### src/rtl/soc_boot_pkg.sv
// Shared types and constants for the UART boot loader.
package soc_boot_pkg;

  localparam int          LEN_W      = 16;
  localparam int          CSUM_W     = 8;
  localparam logic [7:0]  BOOT_MAGIC = 8'hA5;

  typedef enum logic [2:0] {
    ST_IDLE   = 3'd0,
    ST_LEN_LO = 3'd1,
    ST_LEN_HI = 3'd2,
    ST_DATA   = 3'd3,
    ST_CSUM   = 3'd4,
    ST_DONE   = 3'd5,
    ST_ERROR  = 3'd6
  } boot_state_e;

endpackage

### src/rtl/boot_word_assembler.sv
// Packs a little-endian byte stream into 32-bit words. The first byte of a
// word lands in bits [7:0]. word_valid_o pulses for one cycle after the
// fourth byte, and word_o holds the completed word until the next one.
module boot_word_assembler (
  input  logic        clk_i,
  input  logic        reset_ni,
  input  logic        clr_i,
  input  logic        byte_valid_i,
  input  logic [7:0]  byte_i,
  output logic        word_valid_o,
  output logic [31:0] word_o
);

  logic [1:0]  byte_cnt_q;
  logic [23:0] lanes_q;

  // Byte lane shift and word completion; clr_i drops any partial word.
  always_ff @(posedge clk_i or negedge reset_ni) begin
    if (!reset_ni) begin
      byte_cnt_q   <= 2'd0;
      lanes_q      <= 24'd0;
      word_o       <= 32'd0;
      word_valid_o <= 1'b0;
    end else begin
      word_valid_o <= 1'b0;
      if (clr_i) begin
        byte_cnt_q <= 2'd0;
        lanes_q    <= 24'd0;
      end else if (byte_valid_i) begin
        byte_cnt_q <= byte_cnt_q + 2'd1;
        case (byte_cnt_q)
          2'd0:    lanes_q[7:0]   <= byte_i;
          2'd1:    lanes_q[15:8]  <= byte_i;
          2'd2:    lanes_q[23:16] <= byte_i;
          default: begin
            word_o       <= {byte_i, lanes_q};
            word_valid_o <= 1'b1;
          end
        endcase
      end
    end
  end

endmodule

### src/rtl/soc_boot_loader.sv
// UART boot loader: parses MAGIC, LEN_LO, LEN_HI, LEN x 4 data bytes
// (plus one checksum byte when BOOT_CHECKSUM_EN is defined) and writes
// the words into instruction RAM, holding the core in reset until done.
//
// state   | meaning
// IDLE    | waiting for MAGIC or boot_skip_i
// LEN_LO  | next byte is the length low byte
// LEN_HI  | next byte is the length high byte; length is range-checked
// DATA    | assembling and writing words
// CSUM    | next byte must cancel the data sum (BOOT_CHECKSUM_EN only)
// DONE    | load complete, core released; terminal
// ERROR   | frame rejected, core held; terminal until reset
module soc_boot_loader
  import soc_boot_pkg::*;
#(
  parameter int         PROGRAM_SIZE = 1024,
  parameter int         ADDR_W       = $clog2(PROGRAM_SIZE),
  parameter logic [7:0] MAGIC        = BOOT_MAGIC
) (
  input  logic              clk_i,
  input  logic              reset_ni,
  input  logic              boot_skip_i,
  input  logic              rx_valid_i,
  input  logic [7:0]        rx_data_i,
  output logic              mem_we_o,
  output logic [ADDR_W-1:0] mem_addr_o,
  output logic [31:0]       mem_wdata_o,
  output logic              core_reset_o,
  output logic              boot_done_o,
  output logic              boot_error_o
);

  localparam logic [LEN_W-1:0] MAX_LEN = LEN_W'(PROGRAM_SIZE);

  boot_state_e       state_q, state_d;
  logic [7:0]        len_lo_q;
  logic [LEN_W-1:0]  len_q;
  logic [LEN_W-1:0]  len_rx;
  logic [ADDR_W-1:0] word_idx_q;
  logic              core_reset_q;
  logic              word_valid;
  logic [31:0]       word;
  logic              last_word;
  logic              asm_valid;
  logic              asm_clr;

`ifdef BOOT_CHECKSUM_EN
  logic [CSUM_W-1:0] sum_q;
  logic [CSUM_W-1:0] csum_total;
  logic              csum_ok;

  assign csum_total = sum_q + rx_data_i;
  assign csum_ok    = (csum_total == '0);
`endif

  assign len_rx    = {rx_data_i, len_lo_q};
  assign last_word = (LEN_W'(word_idx_q) == (len_q - LEN_W'(1)));
  // The last write cycle may coincide with the checksum byte, so keep it
  // out of the assembler.
  assign asm_valid = rx_valid_i && (state_q == ST_DATA) && !(word_valid && last_word);
  assign asm_clr   = (state_q != ST_DATA);

  boot_word_assembler u_asm (
    .clk_i        (clk_i),
    .reset_ni     (reset_ni),
    .clr_i        (asm_clr),
    .byte_valid_i (asm_valid),
    .byte_i       (rx_data_i),
    .word_valid_o (word_valid),
    .word_o       (word)
  );

  // State register.
  always_ff @(posedge clk_i or negedge reset_ni) begin
    if (!reset_ni) state_q <= ST_IDLE;
    else           state_q <= state_d;
  end

  // Next-state decode.
  always_comb begin
    state_d = state_q;
    case (state_q)
      ST_IDLE: begin
        if (boot_skip_i)                             state_d = ST_DONE;
        else if (rx_valid_i && (rx_data_i == MAGIC)) state_d = ST_LEN_LO;
      end
      ST_LEN_LO: if (rx_valid_i) state_d = ST_LEN_HI;
      ST_LEN_HI: begin
        if (rx_valid_i) begin
          if (len_rx > MAX_LEN) state_d = ST_ERROR;
`ifdef BOOT_CHECKSUM_EN
          else if (len_rx == '0) state_d = ST_CSUM;
`else
          else if (len_rx == '0) state_d = ST_DONE;
`endif
          else                   state_d = ST_DATA;
        end
      end
      ST_DATA: begin
        if (word_valid && last_word) begin
`ifdef BOOT_CHECKSUM_EN
          if (rx_valid_i) state_d = csum_ok ? ST_DONE : ST_ERROR;
          else            state_d = ST_CSUM;
`else
          state_d = ST_DONE;
`endif
        end
      end
`ifdef BOOT_CHECKSUM_EN
      ST_CSUM: if (rx_valid_i) state_d = csum_ok ? ST_DONE : ST_ERROR;
`endif
      default: state_d = state_q;
    endcase
  end

  // Length capture, word index and core reset release.
  always_ff @(posedge clk_i or negedge reset_ni) begin
    if (!reset_ni) begin
      len_lo_q     <= 8'd0;
      len_q        <= '0;
      word_idx_q   <= '0;
      core_reset_q <= 1'b1;
    end else begin
      core_reset_q <= (state_q != ST_DONE);
      if ((state_q == ST_LEN_LO) && rx_valid_i) len_lo_q <= rx_data_i;
      if ((state_q == ST_LEN_HI) && rx_valid_i) begin
        len_q      <= len_rx;
        word_idx_q <= '0;
      end
      if ((state_q == ST_DATA) && word_valid) word_idx_q <= word_idx_q + ADDR_W'(1);
    end
  end

`ifdef BOOT_CHECKSUM_EN
  // Running mod-256 sum of the data bytes.
  always_ff @(posedge clk_i or negedge reset_ni) begin
    if (!reset_ni)                                  sum_q <= '0;
    else if ((state_q == ST_LEN_HI) && rx_valid_i)  sum_q <= '0;
    else if (asm_valid)                             sum_q <= csum_total;
  end
`endif

  assign mem_we_o     = word_valid && (state_q == ST_DATA);
  assign mem_addr_o   = word_idx_q;
  assign mem_wdata_o  = word;
  assign core_reset_o = core_reset_q;
  assign boot_done_o  = (state_q == ST_DONE);
  assign boot_error_o = (state_q == ST_ERROR);

endmodule

### config.mk
export PLATFORM = ihp-sg13g2
export DESIGN_NAME = soc_boot_loader
export DESIGN_NICKNAME = d
export VERILOG_FILES = /design/src/rtl/soc_boot_pkg.sv /design/src/rtl/boot_word_assembler.sv /design/src/rtl/soc_boot_loader.sv
export SDC_FILE = /design/constraint.sdc
export NUM_CORES = 1
export LEC_CHECK = 0
export BUFFER_PORTS_ARGS = -buffer_cell sg13g2_buf_2
export CAP_MARGIN = 5
export CORE_AREA = 20 20 128 152
export DETAILED_ROUTE_END_ITERATION = 10
export DIE_AREA = 0 0 148 172
export GPL_ROUTABILITY_DRIVEN = 0
export PLACE_DENSITY = 0.84
export SKIP_LAST_GASP = 1
export SLEW_MARGIN = 20
export SYNTH_ARGS = -nofsm -noshare
export SYNTH_HDL_FRONTEND = slang
export SYNTH_SLANG_ARGS = --single-unit
export TNS_END_PERCENT = 100
### constraint.sdc
create_clock -name clk_i -period 2.5 [get_ports clk_i]
set_input_delay 0.5 -clock clk_i [delete_from_list [all_inputs] [get_ports clk_i]]
set_output_delay 0.5 -clock clk_i [all_outputs]
set_load 0.01 [all_outputs]
==> flow_summary.ini, run 1 <==
[run_status]
status = finished, violations left
violations = fanout limit

[yosys]
synthTopCellsByArea = dfrbpq_1 58%, mux2_1 17%, and2_1 4.2%
synth_cell_types = 33
synth.net_count = 384
syn-cell-area_um2 = 8160
synthCells = 372
yosys_register_bits = 97
avgSynthCellArea_um2 = 21.9
synthFlopType = dfrbpq_1
synth_top_area_share_pct = 58.2
yosys_warnings = 1
ys_seq_area_share_pct = 58.2
synth_top_area_cell = dfrbpq_1

[drt]
metal4WireLength_um = 307
vias = 3050
ant_nets = 0
drtIter0Drc = 139
dr.pass1.iters = 4
vias_per_cell = 6.35
drcViolationCount = 0
drt_wl_total_mm = 13.5
wl_metal2_mm = 7.51
wire_per_inst_um = 28.2
routed-wl-metal3_mm = 5.72

[floorplan]
tapCellCount = 0
coreArea_um2 = 13800
die_h_um = 172
die_x_um = 148
start_util_pct = 59.1
dieArea_um2 = 25500
fp-row-count = 34
io_pins = 58

[global_routing]
grt_antenna_before_repair = 0
grt_first_pass_wirelength_mm = 21.2
grt_max_degree = 17
grt_remaining_overflow = 0
grt_pass1_vias = 3213
grt_usage_pct = 7.50

[sta]
tightest_slew_ps = 552
finClkSkew_ps = 8.77
slew_violations = 0
fmax_ghz = 0.502
min_period_over_period_pct = 79.7
rsz0062_at_grt = no
fin_crit_ps = 1990
setup_viol = 0
hold_viol = 0
fanout_violations = 1
tns_ps = 0
slew_headroom_pct = 78.0

[setup_path]
crit_type = reg -> reg
crit_required_ps = 2720
cp-end-kind = flop
ff2ff_path_depth = 9
crit_fanout = 8
cp-endpoint = u_asm.word_o[23]
r2r_slack_ps = 510
startpoint = len_q[0]
r2r_end = u_asm.word_o[23]
crit_arrival_ps = 2210
r2r-start = len_q[0]
critPathLaunchType = flop

[clock_network]
clk_pin_slew_ps = 40
htree_levels = 4
ctsResizeCount = 0
clk_path_buf_depth = 2
cts_root_buf = buf_4
cts_sinks = 97
cts_setup_buffers = 0
tritoncts = built
cts_made_buffers = 17
postCtsHoldBufs = 0
clkLatencyLatePin_ps = 340

[finish]
area.growth.synth_to_final_pct = 12.0
multiInputGateArea_um2 = 3050
nNetsFinal = 479
drive_gt1_share_pct = 17.3
register_area_um2 = 4750
n_antenna_cell = 0
fillerInstances = 658

[min_path]
worstHoldStart = len_lo_q[1]
hp-class = reg -> reg

[pwr]
power_uw = 4100
p_int_uw = 3250
ir_worst_vdd_v = 0.00617
p_leak_uw = 0.350
p_seq_share_pct = 63.6
combPwrFrac_pct = 14.7
swShare_pct = 20.8
clockPowerShare_pct = 21.8
pwr_density_cell_nw_per_um2 = 448
net-switching-power_uw = 853

[placed_design]
detailed_place_hpwl_mm = 10.3
port_buffers = 57

[flow_run]
drv_cap = 0
==> area by class of cell <==
cell class | instances | area share [%]
multi-input cells | 241 | 33.3
repair buffers | 93 | 8.55
clock buffers | 17 | 4.28
inverters | 17 | 1.01
flip-flops and latches | 97 | 51.9
clock inverters | 15 | 0.893
==> power by group through the flow <==
| stage | clock, µW | combinational, µW | sequential, µW |
|---|---|---|---|
| after global routing | 962 | 667 | 2630 |
| after detailed placement | 0 | 598 | 2630 |
| final | 892 | 601 | 2610 |
| after CTS | 912 | 606 | 2600 |
| after global placement | 0 | 575 | 2610 |
| after floorplan | 0 | 429 | 2580 |
==> worst min-delay path by stage <==
stage,end,slack [ps],depth (start not counted)
2_1_floorplan,len_lo_q[1],270,2
3_3_place_gp,len_lo_q[1],300,2
3_5_place_dp,len_lo_q[1],300,2
4_1_cts,len_lo_q[1],310,2
5_1_grt,u_asm.word_o[8],310,1
6_report,len_lo_q[1],320,2
==> routing by layer <==
layer | track usage [%] | part of all wire [%] | up-vias
Metal5 | 0 | 0 | -
Metal4 | 0 | 2.3 | 0
Metal3 | 11.1 | 42 | 71
Metal2 | 20.1 | 55 | 1407
Metal1 | - | - | 1572
==> flip-flops by register name, indices dropped and copies added (netlist names) <==
name / count
len_lo_q: 8
state_q: 3
u_asm.lanes_q: 24
len_q: 16
core_reset_o: 1
u_asm.word_o: 32
u_asm.byte_cnt_q: 2
mem_addr_o: 10
u_asm.word_valid_o: 1
==> Yosys cell counts (all sizes together), types with 3 or more instances <==
cell type,count
dfrbpq,97
mux2,82
and2,38
buf,17
inv,17
nor2,15
nand3,14
o21ai,13
nand2,11
a21oi,10
nand4,10
nor2b,9
xnor2,8
nor3,6
nor4,5
a21o,4
or3,3
==> logic make-up (layout without fill, tap and decap cells) <==
family | Yosys count | count (layout) | synth area share (%)
buffers and inverters | 34 | 142 | 4.47
multiplexers | 82 | 82 | 18.3
AO/OA/AOI/OAI | 31 | 31 | 3.80
AND/OR/NAND/NOR | 119 | 119 | 13.6
flip-flops | 97 | 97 | 58.2
XOR/XNOR | 9 | 9 | 1.60
==> per-stage QoR <==
stage          instance area (µm²)  setup WS (ps)  hold WS, ps  cells  util [%]
6_report                      9150            507          316    480      66.2
5_1_grt                       9150            365          314    480      66.2
4_1_cts                       9150            507          312    480      66.2
3_3_place_gp                  8670            575          296    448      62.8
3_5_place_dp                  8670            517          301    448      62.8
2_1_floorplan                 8160            965          273    372         -
==> cells in the final DEF (no fill, tap or decap), types with 10 or more instances in the layout <==
cell	Yosys	final
dfrbpq_1	97	97
nand3_1	14	14
nand4_1	10	10
buf_1	9	34
and2_1	38	38
nand2_1	11	11
nor2_1	15	15
o21ai_1	13	13
buf_8	1	16
inv_1	17	32
a21oi_1	10	10
buf_2	2	59
mux2_1	78	78
==> worst max-delay path, stage by stage, from the launching register on <==
cell and delay [ps]:
dfrbpq_1 230, or4_1 270, o21ai_1 140, mux2_1 130, o21ai_1 60, nand4_1 60
nand4_1 470, buf_1 190, buf_1 160, mux2_1 170
Note: power is estimated with default switching activity, not from simulation.
==> run 2, diff against run 1 <==
--- a/config.mk
+++ b/config.mk
@@ -7,11 +7,11 @@
 export LEC_CHECK = 0
 export BUFFER_PORTS_ARGS = -buffer_cell sg13g2_buf_2
 export CAP_MARGIN = 5
-export CORE_AREA = 20 20 128 152
+export CORE_AREA = 20 20 131 156
 export DETAILED_ROUTE_END_ITERATION = 10
-export DIE_AREA = 0 0 148 172
+export DIE_AREA = 0 0 151 176
 export GPL_ROUTABILITY_DRIVEN = 0
-export PLACE_DENSITY = 0.84
+export PLACE_DENSITY = 0.79
 export SKIP_LAST_GASP = 1
 export SLEW_MARGIN = 20
 export SYNTH_ARGS = -nofsm -noshare
==> constraint.sdc (replaced) <==
create_clock -name clk_i -period 1.9 [get_ports clk_i]
set_input_delay 0.38 -clock clk_i [delete_from_list [all_inputs] [get_ports clk_i]]
set_output_delay 0.38 -clock clk_i [all_outputs]
set_load 0.01 [all_outputs]
==> flow_summary.ini, run 2 (synthesized netlist as in run 1, its figures left out) <==
[finish]
area.growth.synth_to_final_pct = 12.8
stdcell_count = 482
multiInputGateArea_um2 = 3050
top_regs = u_asm.word_o x32, u_asm.lanes_q x24, len_q x16
layout_common_cells = 97 x dfrbpq_1, 78 x mux2_1, 61 x buf_2, 38 x and2_1, 32 x inv_1
largest_reg_flops = 32
regMostFlops = u_asm.word_o
final_cell_area_um2 = 9210
fillerInstances = 686
drive_gt1_share_pct = 18.7
n_antenna_cell = 0
nNetsFinal = 481
mostFrequentLayoutCell = dfrbpq_1
register_area_um2 = 4750

[drt]
wl_metal2_mm = 7.63
top_layer = Metal4
routed-wl-metal3_mm = 5.72
metal4WireLength_um = 368
drtIter0Drc = 176
vias = 3052
wire_per_inst_um = 28.5
drt_wl_total_mm = 13.7
drcViolationCount = 0
vias_per_cell = 6.33
ant_nets = 0
dr.pass1.iters = 4

[sta]
slew_headroom_pct = 88.7
fanout_violations = 1
fin_crit_ps = 1770
tns_ps = 0
hold_viol = 0
finClkSkew_ps = 4.98
min_period_over_period_pct = 93.2
fin_hold_ws_ps = 252
setup_viol = 0
tightest_slew_ps = 283
fmax_ghz = 0.564
rsz0062_at_grt = no
timing.final.ws_setup_ps = 128
slew_violations = 0

[run_status]
status = finished, violations left
violations = fanout limit

[setup_path]
crit_required_ps = 2120
crit_type = reg -> reg
crit_arrival_ps = 1990
crit_fanout = 8
cp-end-kind = flop
critPathLaunchType = flop

[clock_network]
htree_levels = 4
cts_root_buf = buf_4
cts_made_buffers = 17
postCtsHoldBufs = 0
tritoncts = built
clkLatencyLatePin_ps = 340
clk_path_buf_depth = 2
cts_sinks = 97
clk_pin_slew_ps = 40

[placed_design]
pre_cts_ws_ps = 9.45
dp_cells = 449
port_buffers = 57
detailed_place_hpwl_mm = 10.6
placed_area_um2 = 8700

[floorplan]
io_pins = 58
dieArea_um2 = 26600
die_h_um = 176
fp-row-count = 35
tapCellCount = 0
start_util_pct = 55.9
coreArea_um2 = 14600
die_x_um = 151

[flow_run]
drv_cap = 0

[pwr]
pwr_density_cell_nw_per_um2 = 586
ir_worst_vdd_v = 0.00576
p_leak_uw = 0.400

[global_routing]
grt_antenna_before_repair = 0
grt_max_degree = 17
grt_remaining_overflow = 0
grt_pass1_vias = 3137
grt_first_pass_wirelength_mm = 21.6
grt_usage_pct = 7.28

[min_path]
hp-class = in -> reg
## run 2: cell count changes in the layout (fill, tap and decap cells not counted), sizes merged
cell  before  now
buf      110  112
## run 2: timing repair
action	CTS	global route
setup endpoints to repair	1	29
gates resized for setup	0	5
pin swaps	1	0
setup buffers	0	1
endpoints found under the hold margin	0	0
## run 2: layout make-up
| type | count | share of cell area [%] |
|---|---|---|
| timing repair buffer | 95 | 9.18 |
| clock buffer | 17 | 4.25 |
| sequential | 97 | 51.6 |
| inverter | 17 | 1.00 |
| clock inverter | 15 | 0.886 |
| multi-input combinational | 241 | 33.1 |
## run 2: stage by stage
step	power, µW	utilization [%]
after global placement	4210	59.6
after detailed placement	4250	59.6
after CTS	5410	62.8
final	5390	63.1
after global routing	5600	63.1
after floorplan	3960	-
## run 2: worst max-delay path, cell delays in order, from the launching register on
cell and delay [ps]:
dfrbpq_1 240, or4_1 260, or3_2 190, mux2_1 120
o21ai_1 100, nand4_1 140, nand4_1 110, buf_4 160
buf_4 140, mux2_2 190
## run 2: worst paths after layout
| kind | startpoint | to | slack [ps] | cells past startpoint |
|---|---|---|---|---|
| setup / recovery | len_q[1] | u_asm.word_o[1] | 130 | 9 |
| hold / removal | rx_data_i[1] | u_asm.word_o[25] | 250 | 2 |
| setup reg to reg | len_q[1] | u_asm.word_o[1] | 130 | 9 |
| hold reg to reg | len_lo_q[1] | len_lo_q[1] | 310 | 2 |
| max in group asynchronous | reset_ni | u_asm.lanes_q[8] | 1060 | 3 |
| min in group asynchronous | reset_ni | len_q[13] | 300 | 1 |
## run 2: metal layers
layer	vias to the layer above	global-route usage [%]
Metal1	1587	-
Metal2	1401	18.9
Metal3	64	10.9
Metal4	0	0.136
Metal5	-	0
## run 2: power breakdown
part | switching [µW] | internal (µW)
sequential | 206 | 3200
clock | 512 | 660
combinational | 399 | 416
==> run 3, diff against run 2 <==
--- a/config.mk
+++ b/config.mk
@@ -11,7 +11,7 @@
 export DETAILED_ROUTE_END_ITERATION = 10
 export DIE_AREA = 0 0 151 176
 export GPL_ROUTABILITY_DRIVEN = 0
-export PLACE_DENSITY = 0.79
+export PLACE_DENSITY = 0.81
 export SKIP_LAST_GASP = 1
 export SLEW_MARGIN = 20
 export SYNTH_ARGS = -nofsm -noshare
==> flow_summary.ini, run 3 (synthesized netlist as in run 1, its figures left out) <==
[run_status]
status = finished, violations left
violations = fanout limit

[sta]
finClkSkew_ps = 4.13
min_period_over_period_pct = 93.7
fmax_ghz = 0.562
setup_viol = 0
fin_crit_ps = 1780
hold_viol = 0
timing.final.ws_setup_ps = 119
slew_violations = 0
fanout_violations = 1
slew_headroom_pct = 89.5
fin_hold_ws_ps = 263
rsz0062_at_grt = no
tightest_slew_ps = 264

[global_routing]
grt_antenna_before_repair = 0
grt_pass1_vias = 3305
grt_usage_pct = 7.41
grt_remaining_overflow = 0
use_metal2_pct = 19.0
grt-busiest-layer = Metal2
grt_max_degree = 17
use_metal4_pct = 0.494
grt_use_metal3_pct = 11.0
grt_first_pass_wirelength_mm = 21.9

[pwr]
power_uw = 5420
ir_worst_vdd_v = 0.00463
pwr_density_cell_nw_per_um2 = 587
p_leak_uw = 0.399

[setup_path]
crit_required_ps = 2110
crit_arrival_ps = 1990
cp_num_buf_inv = 2
path_delay_family = simple AND/OR/NAND/NOR gates
crit_type = reg -> reg
critPathLaunchType = flop
max_stage_delay_ps = 270
path_cells = or4_1 -> or3_2 -> mux2_1 -> o21ai_1 -> nand4_1 -> buf_2 -> nand3_1 -> buf_2 -> mux2_1
cp-end-kind = flop
crit_slowest_cell = or4_1
crit_fanout = 8

[clock_network]
cts_root_buf = buf_4
clk_path_buf_depth = 2
cts_sinks = 97
htree_levels = 4
cts_made_buffers = 17
tritoncts = built
postCtsHoldBufs = 0
clk_pin_slew_ps = 40
clkLatencyLatePin_ps = 330

[finish]
fin_util_pct = 63.2
nNetsFinal = 487
layout_common_cells = 97 x dfrbpq_1, 78 x mux2_1, 63 x buf_2, 38 x and2_1, 36 x buf_1
n_antenna_cell = 0
top_regs = u_asm.word_o x32, u_asm.lanes_q x24, len_q x16
mostFrequentLayoutCell = dfrbpq_1
area.growth.synth_to_final_pct = 13.1
fillerInstances = 681
regMostFlops = u_asm.word_o
largest_reg_flops = 32
drive_gt1_share_pct = 18.6

[drt]
vias = 3089
ant_nets = 0
drt_wl_total_mm = 13.8
dr.pass1.iters = 4
drtIter0Drc = 127
vias_per_cell = 6.33
wire_per_inst_um = 28.3
drcViolationCount = 0

[placed_design]
detailed_place_hpwl_mm = 10.6
pre_cts_ws_ps = -58.7
port_buffers = 57

[floorplan]
coreArea_um2 = 14600
die_h_um = 176
start_util_pct = 55.9
dieArea_um2 = 26600
tapCellCount = 0
io_pins = 58
fp-row-count = 35
die_x_um = 151

[min_path]
hp-class = in -> reg

[flow_run]
drv_cap = 0
[run 3: cell types whose count changed in the layout (fill, tap and decap cells not counted), sizes merged]
cell  delta
buf      +6
[run 3: routing by layer]
| metal | vias up | wire, µm |
|---|---|---|
| Metal4 | 0 | 620 |
| Metal1 | 1600 | - |
| Metal2 | 1424 | 7430 |
| Metal5 | - | 0 |
| Metal3 | 65 | 5760 |
[run 3: final timing paths]
| path | endpoint | startpoint | depth (start not counted) | slack (ps) |
|---|---|---|---|---|
| max | u_asm.lanes_q[9] | len_q[0] | 9 | 120 |
| min | u_asm.word_o[25] | rx_data_i[1] | 2 | 260 |
| max reg2reg | u_asm.lanes_q[9] | len_q[0] | 9 | 120 |
| min reg2reg | len_lo_q[1] | len_lo_q[1] | 2 | 310 |
| max in group asynchronous | u_asm.word_o[15] | reset_ni | 3 | 1120 |
| min in group asynchronous | len_q[12] | reset_ni | 1 | 270 |
[run 3: worst register-to-register path, stage delays in order, from the launching register on]
cell	delay (ps)
dfrbpq_1	230
or4_1	270
or3_2	180
mux2_1	120
o21ai_1	90
nand4_1	170
buf_2	170
nand3_1	70
buf_2	170
mux2_1	190
[run 3: power by group]
| group | switching, µW | internal [µW] | total, µW |
|---|---|---|---|
| Combinational | 413 | 417 | 831 |
| Clock | 512 | 659 | 1170 |
| Sequential | 217 | 3200 | 3420 |
[run 3: through the flow]
stage               area (µm²)  instances  TNS [ps]
finish                    9230        488         0
global route              9230        488         0
CTS                       9230        488         0
detailed placement        8720        453      -917
global placement          8720        453         0
floorplan                 8160        372         0
[run 3: layout make-up]
class | count | area [µm²] | share of cell area (%)
Timing Repair Buffer | 101 | 862 | 9.33
Inverter | 17 | 92.5 | 1.00
Sequential cell | 97 | 4750 | 51.5
Clock buffer | 17 | 392 | 4.24
Multi-Input combinational cell | 241 | 3050 | 33.1
Clock inverter | 15 | 81.6 | 0.884
[run 3: what timing repair did]
item	CTS	global route
endpoints found under the setup margin	38	16
gates resized for setup	0	3
pin swaps	2	0
setup buffers	3	0
